$ cat config.mk
export PLATFORM = asap7
export DESIGN_NAME = imm_extend_stage
export DESIGN_NICKNAME = d
export VERILOG_FILES = /design/src/rtl/imm_extend_stage.sv
export SDC_FILE = /design/constraint.sdc
export NUM_CORES = 1
export LEC_CHECK = 0
export ABC_AREA = 1
export BUFFER_PORTS_ARGS = -buffer_cell BUFx2_ASAP7_75t_R
export CAP_MARGIN = 15
export CORE_MARGIN = 2
export CORE_UTILIZATION = 35
export CORNER = BC
export CTS_CLUSTER_SIZE = 28
export DETAILED_ROUTE_END_ITERATION = 10
export PLACE_DENSITY = 0.64
export SYNTH_ARGS = -nofsm -noshare
export SYNTH_HDL_FRONTEND = slang
export SYNTH_SLANG_ARGS = --single-unit
$ cat constraint.sdc
# times in ps, capacitances in fF
create_clock -name i_clk -period 240 [get_ports i_clk]
set_input_delay 24 -clock i_clk [delete_from_list [all_inputs] [get_ports i_clk]]
set_output_delay 24 -clock i_clk [all_outputs]
set_load 2 [all_outputs]
$ cat src/rtl/imm_extend_stage.sv
// rtl/imm_extend_stage.sv - per-lane immediate extension with main + skid output buffering
// Optional feature macro: IMM_EXTEND_ROT_EN (ImmSrc 11 becomes a rotate-immediate mode).
module imm_extend_stage #(
  parameter int LANES = 2,
  parameter int D_WIDTH = 32
) (
  input  logic                     i_clk,
  input  logic                     i_rst_n,
  input  logic                     i_flush,
  input  logic                     i_valid,
  output logic                     o_ready,
  input  logic [LANES*24-1:0]      i_imm,
  input  logic [LANES*2-1:0]       i_src,
  input  logic [LANES-1:0]         i_lane_vld,
  output logic                     o_valid,
  input  logic                     i_ready,
  output logic [LANES*D_WIDTH-1:0] o_ext,
  output logic [LANES-1:0]         o_lane_vld,
  output logic                     o_bad_src
);

  // Extend one raw 24-bit immediate according to its ImmSrc selector.
  function automatic logic [D_WIDTH-1:0] extend_imm(input logic [23:0] imm,
                                                    input logic [1:0]  src);
    logic [D_WIDTH-1:0] res;
`ifdef IMM_EXTEND_ROT_EN
    logic [63:0] dbl;
    logic [4:0]  sh;
`endif
    res = '0;
    case (src)
      2'b00:   res = D_WIDTH'($signed(imm[7:0]));
      2'b01:   res = D_WIDTH'(imm[11:0]);
      2'b10:   res = D_WIDTH'($signed(imm[23:0]));
      default: begin
`ifdef IMM_EXTEND_ROT_EN
        // Rotate within 32 bits by shifting a doubled copy; the low word is the result.
        sh  = {imm[11:8], 1'b0};
        dbl = {24'd0, imm[7:0], 24'd0, imm[7:0]} >> sh;
        res = D_WIDTH'(dbl[31:0]);
`else
        res = '0;
`endif
      end
    endcase
    return res;
  endfunction

  // True when a valid lane uses a selector this build does not implement.
  function automatic logic is_bad_src(input logic [1:0] src, input logic vld);
`ifdef IMM_EXTEND_ROT_EN
    return 1'b0 & vld & src[0];
`else
    return vld & (src == 2'b11);
`endif
  endfunction

  logic [LANES*D_WIDTH-1:0] in_ext;
  logic [LANES-1:0]         in_bad;

  genvar k;
  generate
    for (k = 0; k < LANES; k++) begin : g_lane
      // Per-lane extension; invalid lanes are forced to zero before storage.
      always_comb begin
        in_ext[D_WIDTH*k +: D_WIDTH] = '0;
        if (i_lane_vld[k]) begin
          in_ext[D_WIDTH*k +: D_WIDTH] = extend_imm(i_imm[24*k +: 24], i_src[2*k +: 2]);
        end
        in_bad[k] = is_bad_src(i_src[2*k +: 2], i_lane_vld[k]);
      end
    end
  endgenerate

  logic                     main_valid, main_valid_nxt;
  logic [LANES*D_WIDTH-1:0] main_ext, main_ext_nxt;
  logic [LANES-1:0]         main_lv, main_lv_nxt;
  logic                     skid_valid, skid_valid_nxt;
  logic [LANES*D_WIDTH-1:0] skid_ext, skid_ext_nxt;
  logic [LANES-1:0]         skid_lv, skid_lv_nxt;
  logic                     ready_q;
  logic                     bad_q, bad_nxt;
  logic                     in_fire, out_fire;

  assign in_fire    = i_valid && ready_q;
  assign out_fire   = main_valid && i_ready;
  assign o_ready    = ready_q;
  assign o_valid    = main_valid;
  assign o_ext      = main_ext;
  assign o_lane_vld = main_lv;
  assign o_bad_src  = bad_q;

  // Next-state for main/skid: skid always drains into main before new input lands.
  // Skid full and in_fire never coincide because ready_q mirrors an empty skid.
  always_comb begin
    main_valid_nxt = main_valid;
    main_ext_nxt   = main_ext;
    main_lv_nxt    = main_lv;
    skid_valid_nxt = skid_valid;
    skid_ext_nxt   = skid_ext;
    skid_lv_nxt    = skid_lv;
    if (i_flush) begin
      main_valid_nxt = 1'b0;
      skid_valid_nxt = 1'b0;
    end else if (out_fire) begin
      if (skid_valid) begin
        main_ext_nxt   = skid_ext;
        main_lv_nxt    = skid_lv;
        skid_valid_nxt = 1'b0;
      end else if (in_fire) begin
        main_ext_nxt   = in_ext;
        main_lv_nxt    = i_lane_vld;
      end else begin
        main_valid_nxt = 1'b0;
      end
    end else if (in_fire) begin
      if (main_valid) begin
        skid_valid_nxt = 1'b1;
        skid_ext_nxt   = in_ext;
        skid_lv_nxt    = i_lane_vld;
      end else begin
        main_valid_nxt = 1'b1;
        main_ext_nxt   = in_ext;
        main_lv_nxt    = i_lane_vld;
      end
    end
  end

  // Sticky unsupported-selector flag, set only by an accepted bundle.
  always_comb begin
    bad_nxt = bad_q | (in_fire & ~i_flush & (|in_bad));
  end

  // State registers; ready is registered as the complement of the next skid state.
  always_ff @(posedge i_clk or negedge i_rst_n) begin
    if (!i_rst_n) begin
      main_valid <= 1'b0;
      main_ext   <= '0;
      main_lv    <= '0;
      skid_valid <= 1'b0;
      skid_ext   <= '0;
      skid_lv    <= '0;
      ready_q    <= 1'b1;
      bad_q      <= 1'b0;
    end else begin
      main_valid <= main_valid_nxt;
      main_ext   <= main_ext_nxt;
      main_lv    <= main_lv_nxt;
      skid_valid <= skid_valid_nxt;
      skid_ext   <= skid_ext_nxt;
      skid_lv    <= skid_lv_nxt;
      ready_q    <= ~skid_valid_nxt;
      bad_q      <= bad_nxt;
    end
  end

endmodule
==> results of run 1 <==
## flip-flops by register name (all words and copies together), names as in the netlist
signal      count
skid_lv         2
o_ready         1
skid_valid      1
o_bad_src       1
o_valid         1
o_lane_vld      2
skid_ext       48
o_ext          48
## power groups by stage
| stage | Sequential, W | Clock, W | Combinational, W |
|---|---|---|---|
| 2_1_floorplan | 0.000862 | 0 | 0.000524 |
| 3_3_place_gp | 0.000867 | 0 | 0.000676 |
| 3_5_place_dp | 0.000869 | 0 | 0.000678 |
| 4_1_cts | 0.000851 | 0.000388 | 0.000689 |
| 5_1_grt | 0.000858 | 0.000404 | 0.000721 |
| 6_report | 0.000850 | 0.000378 | 0.000679 |
## layout make-up
type | instances | area share [%]
multi-input combinational | 445 | 39.8
sequential | 104 | 35.9
timing repair buffer | 167 | 11.8
tie | 104 | 4.14
inverter | 89 | 3.63
tap | 118 | 3.13
clock buffer | 12 | 1.31
clock inverter | 4 | 0.292
## worst max-delay path: stages, from the launching register on
cell and delay, ps:
DFFASRHQNx1 60, NOR2x2 19, INVx2 9, AOI21x1 16
BUFx6f 31, NOR2x1 22, AOI21x1 13
## final timing paths
check,start,to,slack [ps],cells past startpoint
setup / recovery,o_valid$_DFFE_PN0P_,o_ext[7]$_DFFE_PN0P_,20,6
hold / removal,i_imm[6],o_ext[6]$_DFFE_PN0P_,2,5
setup reg to reg,o_valid$_DFFE_PN0P_,o_ext[7]$_DFFE_PN0P_,20,6
hold reg to reg,o_bad_src$_DFF_PN0_,o_bad_src$_DFF_PN0_,38,1
max in group asynchronous,i_rst_n,skid_ext[5]$_DFFE_PN0P_,178,5
min in group asynchronous,i_rst_n,o_ready$_DFF_PN1_,11,4
## logic make-up after synthesis
family / after synthesis / synth area share (%)
other: 1 / 0.0474
AO/OA/AOI/OAI: 178 / 21.6
XOR/XNOR: 2 / 0.348
flip-flops: 104 / 42.7
buffers and inverters: 146 / 9.86
AND/OR/NAND/NOR: 265 / 25.4
## metal layers
| layer | global-route usage (%) | part of all wire (%) | up-vias |
|---|---|---|---|
| M7 | 0 | 0 | - |
| M6 | 0 | 0 | 0 |
| M1 | - | - | 2482 |
| M3 | 11.6 | 46 | 341 |
| M4 | 1.86 | 9.0 | 86 |
| M2 | 14.3 | 40 | 3538 |
| M5 | 2.06 | 4.7 | 0 |
## through the flow
step | std cells | setup slack, ps | power [W] | util [%] | instance area [um^2]
6_report | 1043 | 19.9 | 0.00191 | 42.7 | 110
3_3_place_gp | 1006 | 40.1 | 0.00154 | 41.5 | 107
4_1_cts | 1042 | 33.7 | 0.00193 | 42.7 | 110
3_5_place_dp | 1006 | 38.5 | 0.00155 | 41.5 | 107
5_1_grt | 1043 | 21.4 | 0.00198 | 42.7 | 110
2_1_floorplan | 799 | 63.5 | 0.00139 | - | 96.8
## layout by cell type (no fill, tap or decap)
master	n
OA21x2	36
AO21x1	9
OA211x2	8
BUFx2	148
OAI21x1	53
BUFx8	3
NOR2x1	137
BUFx4	9
INVx2	3
BUFx3	10
TIEHIx1	104
INVx4	2
AND3x1	8
AOI21x1	72
NAND2x2	3
XNOR2x2	2
DFFASRHQNx1	104
NOR2x2	2
INVx3	4
NAND2x1	115
BUFx6f	9
INVx1	84
==> impl_metrics.csv, run 1 <==
group,metric,value,unit
status,status,"finished clean",
floorplanning,initial_core_util,35.9,%
logic_synthesis,synth_seq_cells,104,
power,sequentialPowerShare,44.6,%
worst_setup_path,cp-start-kind,"flop",
timing,hold_ws,1.59,ps
power,p_sw_share,36.0,%
clock_tree,htreeDepth,3,
floorplanning,core_area,257,um^2
grt,grt_pass1_vias,5817,
power,power.internal,0.00122,W
timing,setup_viol,0,
power,ir_drop,4.53,mV
grt,track_usage,6.07,%
logic_synthesis,ys_seq_area_share,42.7,%
route,drt-total-wl,2.05,mm
route,wl_m3,942,um
route,num_vias,6447,
logic_synthesis,ys.warnings.count,1,
logic_synthesis,synth.most_common_cell,"NOR2x1",
timing,fmax,4540,MHz
grt,grt_pass1_wl,3.21,mm
timing,fin_crit,220,ps
logic_synthesis,syn_area,92.3,um^2
floorplanning,die_y,20.2,um
logic_synthesis,synth_flop_cell,"DFFASRHQNx1",
route,drtIter0Drc,89,
final_layout,multi_input_area,43.8,um^2
clock_tree,cts_resized,0,
logic_synthesis,synthCells,696,
route,drc,0,
worst_setup_path,crit_required,276,ps
logic_synthesis,synth_top_area_cell,"DFFASRHQNx1",
placement,gp_congestion,0.533,
timing,tightest_slew,132,ps
clock_tree,cts_tree,"built",
clock_tree,cts_buffers,9,
timing,finClkSkew,2.82,ps
clock_tree,clockBufferDepth,2,
placement,hpwl,1.55,mm
timing,finalHoldViolations,0,
route,postRouteAntennaNets,0,
final_layout,regArea,39.4,um^2
power,p_switching,0.000686,W
route,dr_wl_m4,185,um
worst_setup_path,arrival,256,ps
timing,slew_violations,0,
logic_synthesis,async_flop_share,100,%
clock_tree,clk_latency,49,ps
grt,grt_max_degree,56,
floorplanning,row_count,59,
timing,fin_crit_sh,91.7,%
floorplanning,die_area,410,um^2
floorplanning,ios,128,
final_layout,antennaDiodeCount,0,
grt,overflow,0,
worst_setup_path,critPathCaptureType,"flop",
clock_tree,cts-root-buf,"BUFx4",
clock_tree,cts_num_sinks,104,
power,p_per_area,17400,nW/um^2
clock_tree,cts_setup_buffers,0,
clock_tree,cts.clk_slew.worst_paths,23,ps
route,wire_per_inst,1.96,um
final_layout,finalNetCount,979,
final_layout,area_delta_synth_final,19.1,%
final_layout,layout-drive-gt1-share,25.8,%
power,power_leakage,51.9,nW
logic_synthesis,synth.area.top_cells,"DFFASRHQNx1 43%, NOR2x1 13%, NAND2x1 11%",
final_layout,nFillCells,1342,
worst_setup_path,worst-setup-path-type,"flop to flop",
power,p_clk_share,19.8,%
route,routed_via_density,6.18,
placement,port_buffers,127,
worst_setup_path,worst-path-max-fanout,52,
logic_synthesis,synth_top_cell_area_share,42.7,%
run,maxCapViolations,0,
logic_synthesis,avgSynthCellArea,0.133,um^2
worst_hold_path,min-delay-path-class,"input pin to flop",
route,first_pass_iters,4,
floorplanning,dieWidth,20.2,um
timing,relSlewSlack,58.7,%
timing,rsz0062_at_grt,"no",
power,combPwrFrac,35.6,%
logic_synthesis,synth.distinct_cells,21,
timing,tns,0,ps
route,wl_m2,823,um
logic_synthesis,yosys-top-cells-count,"137 x NOR2x1, 116 x NAND2x1, 104 x DFFASRHQNx1, 84 x INVx1, 72 x AOI21x1",
clock_tree,ctsHoldBuffers,20,
Note: power is estimated with default switching activity, not from simulation.
==> run 2, diff against run 1 <==
--- a/config.mk
+++ b/config.mk
@@ -14,6 +14,7 @@
 export CTS_CLUSTER_SIZE = 28
 export DETAILED_ROUTE_END_ITERATION = 10
 export PLACE_DENSITY = 0.64
+export SLEW_MARGIN = 20
 export SYNTH_ARGS = -nofsm -noshare
 export SYNTH_HDL_FRONTEND = slang
 export SYNTH_SLANG_ARGS = --single-unit
==> constraint.sdc (replaced) <==
# times in ps, capacitances in fF
create_clock -name i_clk -period 230 [get_ports i_clk]
set_input_delay 23 -clock i_clk [delete_from_list [all_inputs] [get_ports i_clk]]
set_output_delay 23 -clock i_clk [all_outputs]
set_load 2 [all_outputs]
==> impl_metrics.csv, run 2 (same netlist as run 1, synthesis figures left out) <==
group,metric,value,unit
final_layout,finalNetCount,983,
worst_setup_path,reg2reg_from,"o_valid$_DFFE_PN0P_",
floorplanning,dieWidth,20.2,um
clock_tree,cts-root-buf,"BUFx4",
power,p_switching,0.000717,W
placement,gp_congestion,0.540,
worst_setup_path,cp-start-kind,"flop",
worst_setup_path,rrSetupSlack,29,ps
timing,setup_viol,0,
worst_hold_path,hp-start,"i_imm[6]",
route,first_pass_iters,3,
placement,port_buffers,127,
route,drtIter0Drc,153,
grt,track_usage,6.04,%
status,status,"finished clean",
power,power_leakage,52.3,nW
route,routed_via_density,6.07,
grt,grt_pass1_wl,3.19,mm
placement,post-place-ws,36.6,ps
timing,tns,0,ps
run,maxCapViolations,0,
clock_tree,cts_tree,"built",
timing,fmax,4960,MHz
floorplanning,initial_core_util,35.9,%
final_layout,antennaDiodeCount,0,
power,p_total,0.00197,W
clock_tree,cts_num_sinks,104,
power,ir_drop,4.21,mV
floorplanning,die_area,410,um^2
worst_hold_path,holdPathEnd,"o_ext[6]$_DFFE_PN0P_",
clock_tree,clockBufferDepth,2,
worst_setup_path,critPathCaptureType,"flop",
grt,grt_max_degree,42,
final_layout,layout-drive-gt1-share,26.2,%
worst_setup_path,worst-path-max-fanout,41,
final_layout,area_delta_synth_final,19.5,%
floorplanning,core_area,257,um^2
clock_tree,cts_resized,0,
timing,rsz0062_at_grt,"no",
floorplanning,row_count,59,
clock_tree,cts.clk_slew.worst_paths,23,ps
clock_tree,htreeDepth,3,
timing,fin_crit,201,ps
power,p_sw_share,36.3,%
route,drc,0,
power,sequentialPowerShare,45.0,%
power,power.internal,0.00126,W
grt,overflow,0,
floorplanning,ios,128,
worst_setup_path,crit_required,266,ps
worst_setup_path,arrival,238,ps
route,num_vias,6359,
timing,finalWorstSetupSlack,28.5,ps
final_layout,layout_commonest_cell,"BUFx2",
clock_tree,cts_setup_buffers,0,
timing,relSlewSlack,67.1,%
worst_setup_path,worst-setup-path-type,"flop to flop",
route,drt-total-wl,2.02,mm
final_layout,nFillCells,1330,
timing,fin_crit_sh,87.6,%
timing,slew_violations,0,
clock_tree,clk_latency,50,ps
floorplanning,die_y,20.2,um
timing,finalHoldViolations,0,
placement,hpwl,1.54,mm
placement,placedCellCount,1009,
timing,finClkSkew,3.78,ps
final_layout,final_cell_mix,"149 x BUFx2, 137 x NOR2x1, 115 x NAND2x1",
clock_tree,cts_buffers,9,
power,combPwrFrac,35.9,%
route,postRouteAntennaNets,0,
timing,tightest_slew,105,ps
power,p_per_area,17900,nW/um^2
timing,hold_ws,1.41,ps
power,p_clk_share,19.1,%
worst_hold_path,min-delay-path-class,"input pin to flop",
final_layout,final_cells,1047,
worst_setup_path,reg2reg_to,"o_ext[16]$_DFFE_PN0P_",
grt,grt_pass1_vias,5852,
worst_setup_path,r2r_cells,6,
worst_hold_path,holdPathStages,5,
route,wire_per_inst,1.93,um
[run 2: what timing repair did]
action	CTS	global route
hold endpoints to repair	53	1
hold buffers	21	1
setup endpoints to repair	0	0
[run 2: per-layer routing]
layer | up-vias | wire length [um] | track usage, % | share of wire, %
M1 | 2490 | - | - | -
M2 | 3456 | 789 | 13.9 | 39
M3 | 329 | 944 | 11.7 | 47
M4 | 84 | 206 | 2.15 | 10
M5 | 0 | 81 | 1.82 | 4.0
M6 | 0 | 0 | 0 | 0
M7 | - | 0 | 0 | 0
[run 2: critical path: stages (launching register included)]
cell	delay, ps
DFFASRHQNx1	60
NOR2x2	19
INVx2	9
AOI21x1	18
BUFx6f	33
NOR2x1	19
AOI21x1	12
[run 2: metrics by stage]
step | utilization (%) | instance area [um^2]
2_1_floorplan | - | 96.8
6_report | 42.9 | 110
3_5_place_dp | 41.6 | 107
5_1_grt | 42.9 | 110
4_1_cts | 42.8 | 110
3_3_place_gp | 41.6 | 107
[run 2: worst max-delay path by stage]
stage / from / to / slack (ps) / depth (start not counted)
after floorplan: o_valid$_DFFE_PN0P_ / skid_ext[36]$_DFFE_PN0P_ / 54 / 5
after global placement: o_valid$_DFFE_PN0P_ / o_ext[18]$_DFFE_PN0P_ / 39 / 6
after detailed placement: o_valid$_DFFE_PN0P_ / o_ext[20]$_DFFE_PN0P_ / 37 / 6
after CTS: o_valid$_DFFE_PN0P_ / o_ext[16]$_DFFE_PN0P_ / 32 / 6
after global routing: o_valid$_DFFE_PN0P_ / o_ext[35]$_DFFE_PN0P_ / 21 / 6
final: o_valid$_DFFE_PN0P_ / o_ext[16]$_DFFE_PN0P_ / 29 / 6
[run 2: area by class of cell]
cell class              instances  area (um^2)  area share, %
clock inverters                 5        0.365          0.331
multi-input cells             445         43.8           39.7
flip-flops and latches        104         39.4           35.8
repair buffers                171         13.4           12.2
tie cells                     104         4.55           4.13
inverters                      89         3.99           3.62
well taps                     118         3.44           3.12
clock buffers                  11         1.27           1.15
[run 2: power by group through the flow]
stage | logic [W] | clock network [W] | registers [W]
floorplan | 0.000547 | 0 | 0.000899
global placement | 0.000705 | 0 | 0.000905
detailed placement | 0.000709 | 0 | 0.000906
CTS | 0.000720 | 0.000385 | 0.000888
global route | 0.000754 | 0.000405 | 0.000895
finish | 0.000709 | 0.000378 | 0.000887
==> run 3, diff against run 2 <==
--- a/config.mk
+++ b/config.mk
@@ -5,12 +5,13 @@
 export SDC_FILE = /design/constraint.sdc
 export NUM_CORES = 1
 export LEC_CHECK = 0
-export ABC_AREA = 1
+export ABC_AREA = 0
 export BUFFER_PORTS_ARGS = -buffer_cell BUFx2_ASAP7_75t_R
 export CAP_MARGIN = 15
 export CORE_MARGIN = 2
 export CORE_UTILIZATION = 35
 export CORNER = BC
+export CTS_CLUSTER_DIAMETER = 30
 export CTS_CLUSTER_SIZE = 28
 export DETAILED_ROUTE_END_ITERATION = 10
 export PLACE_DENSITY = 0.64
==> impl_metrics.csv, run 3 <==
group,metric,value,unit
status,status,"finished clean",
floorplanning,dieWidth,19.8,um
logic_synthesis,synth.most_common_cell,"DFFASRHQNx1",
final_layout,final_cell_mix,"154 x BUFx2, 104 x DFFASRHQNx1, 104 x TIEHIx1",
floorplanning,ios,128,
logic_synthesis,synth.area.top_cells,"DFFASRHQNx1 45%, AOI22x1 7.0%, AO21x1 7.0%",
worst_setup_path,cp-start-kind,"flop",
clock_tree,ctsHoldBuffers,25,
floorplanning,die_y,19.8,um
logic_synthesis,synthCells,618,
timing,setup_viol,0,
clock_tree,cts_buffers,9,
timing,tns,0,ps
timing,slew_violations,0,
route,first_pass_iters,4,
route,wire_per_inst,2.14,um
route,drt-total-wl,2.05,mm
clock_tree,cts_tree,"built",
route,routed_via_density,6.67,
logic_synthesis,async_flop_share,100,%
route,drc,0,
power,power_leakage,49.0,nW
worst_setup_path,crit_required,276,ps
final_layout,antennaDiodeCount,0,
route,wl_m3,1.01,mm
floorplanning,row_count,57,
timing,finalHoldViolations,0,
clock_tree,cts-root-buf,"BUFx4",
grt,grt_pass1_wl,3.17,mm
final_layout,area_delta_synth_final,20.0,%
timing,relSlewSlack,62.1,%
logic_synthesis,synth_top_area_cell,"DFFASRHQNx1",
worst_setup_path,path_depth,4,
power,p_switching,0.000595,W
route,drtIter0Drc,232,
worst_setup_path,cp_top_family,"compound AO/OA/AOI/OAI gates",
final_layout,final_cells,955,
route,num_vias,6373,
timing,finClkSkew,2.93,ps
worst_setup_path,max_stage_delay,61,ps
grt,grt_max_degree,48,
logic_synthesis,synth_top_cell_area_share,45.2,%
clock_tree,htreeDepth,3,
route,postRouteAntennaNets,0,
timing,tightest_slew,121,ps
worst_setup_path,slowest_stage,"DFFASRHQNx1",
worst_setup_path,cp_num_buf_inv,1,
power,ir_drop,4.40,mV
route,dr_wl_m4,178,um
worst_setup_path,rrSetupSlack,17,ps
timing,fmax,4690,MHz
placement,port_buffers,127,
logic_synthesis,ys_seq_area_share,45.2,%
logic_synthesis,synth_flop_cell,"DFFASRHQNx1",
power,p_clk_share,19.8,%
run,maxCapViolations,0,
clock_tree,cts_setup_buffers,0,
logic_synthesis,yosys-top-cells-count,"104 x DFFASRHQNx1, 86 x INVx1, 70 x AO21x1, 55 x BUFx2, 51 x OA211x2",
worst_hold_path,min-delay-path-class,"input pin to asynchronous set/reset pin",
clock_tree,cts.clk_slew.worst_paths,22,ps
logic_synthesis,synth_seq_cells,104,
power,power.internal,0.00113,W
floorplanning,die_area,392,um^2
power,combPwrFrac,32.9,%
power,p_per_area,16400,nW/um^2
logic_synthesis,syn_area,87.2,um^2
logic_synthesis,ys.warnings.count,1,
clock_tree,cts_num_sinks,104,
final_layout,finalNetCount,899,
worst_setup_path,worst-setup-path-type,"flop to flop",
power,sequentialPowerShare,47.4,%
timing,fin_crit_sh,92.8,%
placement,placedCellCount,917,
timing,rsz0062_at_grt,"no",
route,wl_m2,775,um
logic_synthesis,synth.distinct_cells,31,
grt,grt_pass1_vias,5844,
floorplanning,initial_core_util,36.1,%
final_layout,nFillCells,1278,
grt,track_usage,6.27,%
logic_synthesis,avgSynthCellArea,0.141,um^2
clock_tree,cts_resized,0,
power,p_sw_share,34.6,%
clock_tree,clk_latency,48,ps
final_layout,layout-drive-gt1-share,34.5,%
floorplanning,core_area,242,um^2
placement,gp_congestion,0.531,
timing,fin_crit,213,ps
worst_setup_path,r2r_cells,4,
worst_setup_path,arrival,259,ps
grt,overflow,0,
worst_setup_path,worst-path-max-fanout,47,
worst_setup_path,path_cells,"OR3x2 -> BUFx6f -> OA211x2 -> OA31x2",
final_layout,layout_commonest_cell,"BUFx2",
clock_tree,clockBufferDepth,2,
worst_setup_path,critPathCaptureType,"flop",
placement,hpwl,1.53,mm
run 3: layout make-up:
cell class	count	area, um^2	area share (%)
Tie cell	104	4.55	4.34
Multi-Input combinational cell	357	38.6	36.9
Inverter	89	3.95	3.77
Clock inverter	1	0.0729	0.0696
Clock buffer	11	1.22	1.17
Sequential cell	104	39.4	37.6
Timing Repair Buffer	175	13.5	12.9
Tap cell	114	3.32	3.17
run 3: routing by layer:
metal  track usage, %  vias up  share of wire (%)
M7                  0        -                  0
M6                  0        0                  0
M5               1.93        0                4.0
M4               1.81       81                8.7
M3               12.8      360                 49
M2               14.0     3500                 38
M1                  -     2432                  -
run 3: cell families after synthesis:
logic type	synth area share, %
AND/OR/NAND/NOR	18.7
AO/OA/AOI/OAI	25.3
buffers and inverters	10.5
XOR/XNOR	0.184
other	0.0501
flip-flops	45.2
run 3: metrics by stage:
| stage | worst slack [ps] | power (W) | util [%] | hold WS [ps] | cell area (um^2) |
|---|---|---|---|---|---|
| 2_1_floorplan | 52.1 | 0.00123 | - | -2.79 | 91.8 |
| 3_3_place_gp | 39.9 | 0.00139 | 42.0 | 36.9 | 102 |
| 3_5_place_dp | 36.5 | 0.00140 | 42.0 | 37.3 | 102 |
| 4_1_cts | 32.9 | 0.00174 | 43.3 | 0.187 | 105 |
| 5_1_grt | 16.5 | 0.00179 | 43.3 | 0.164 | 105 |
| 6_report | 16.6 | 0.00172 | 43.3 | 1.07 | 105 |
run 3: worst paths after layout:
kind | from | to
worst max register to register | o_valid$_DFFE_PN0P_ | o_ext[31]$_DFFE_PN0P_
worst min-delay path | i_rst_n | skid_ext[14]$_DFFE_PN0P_
min in group i_clk | i_imm[32] | skid_ext[40]$_DFFE_PN0P_
max in group asynchronous | i_rst_n | o_ext[44]$_DFFE_PN0P_
worst min register to register | skid_ext[43]$_DFFE_PN0P_ | skid_ext[43]$_DFFE_PN0P_
worst max-delay path | o_valid$_DFFE_PN0P_ | o_ext[31]$_DFFE_PN0P_
run 3: power groups by stage:
stage	sequential [W]	clock [W]	combinational [W]
finish	0.000815	0.000340	0.000565
global route	0.000823	0.000364	0.000600
CTS	0.000816	0.000346	0.000574
detailed placement	0.000833	0	0.000563
global placement	0.000832	0	0.000559
floorplan	0.000818	0	0.000410
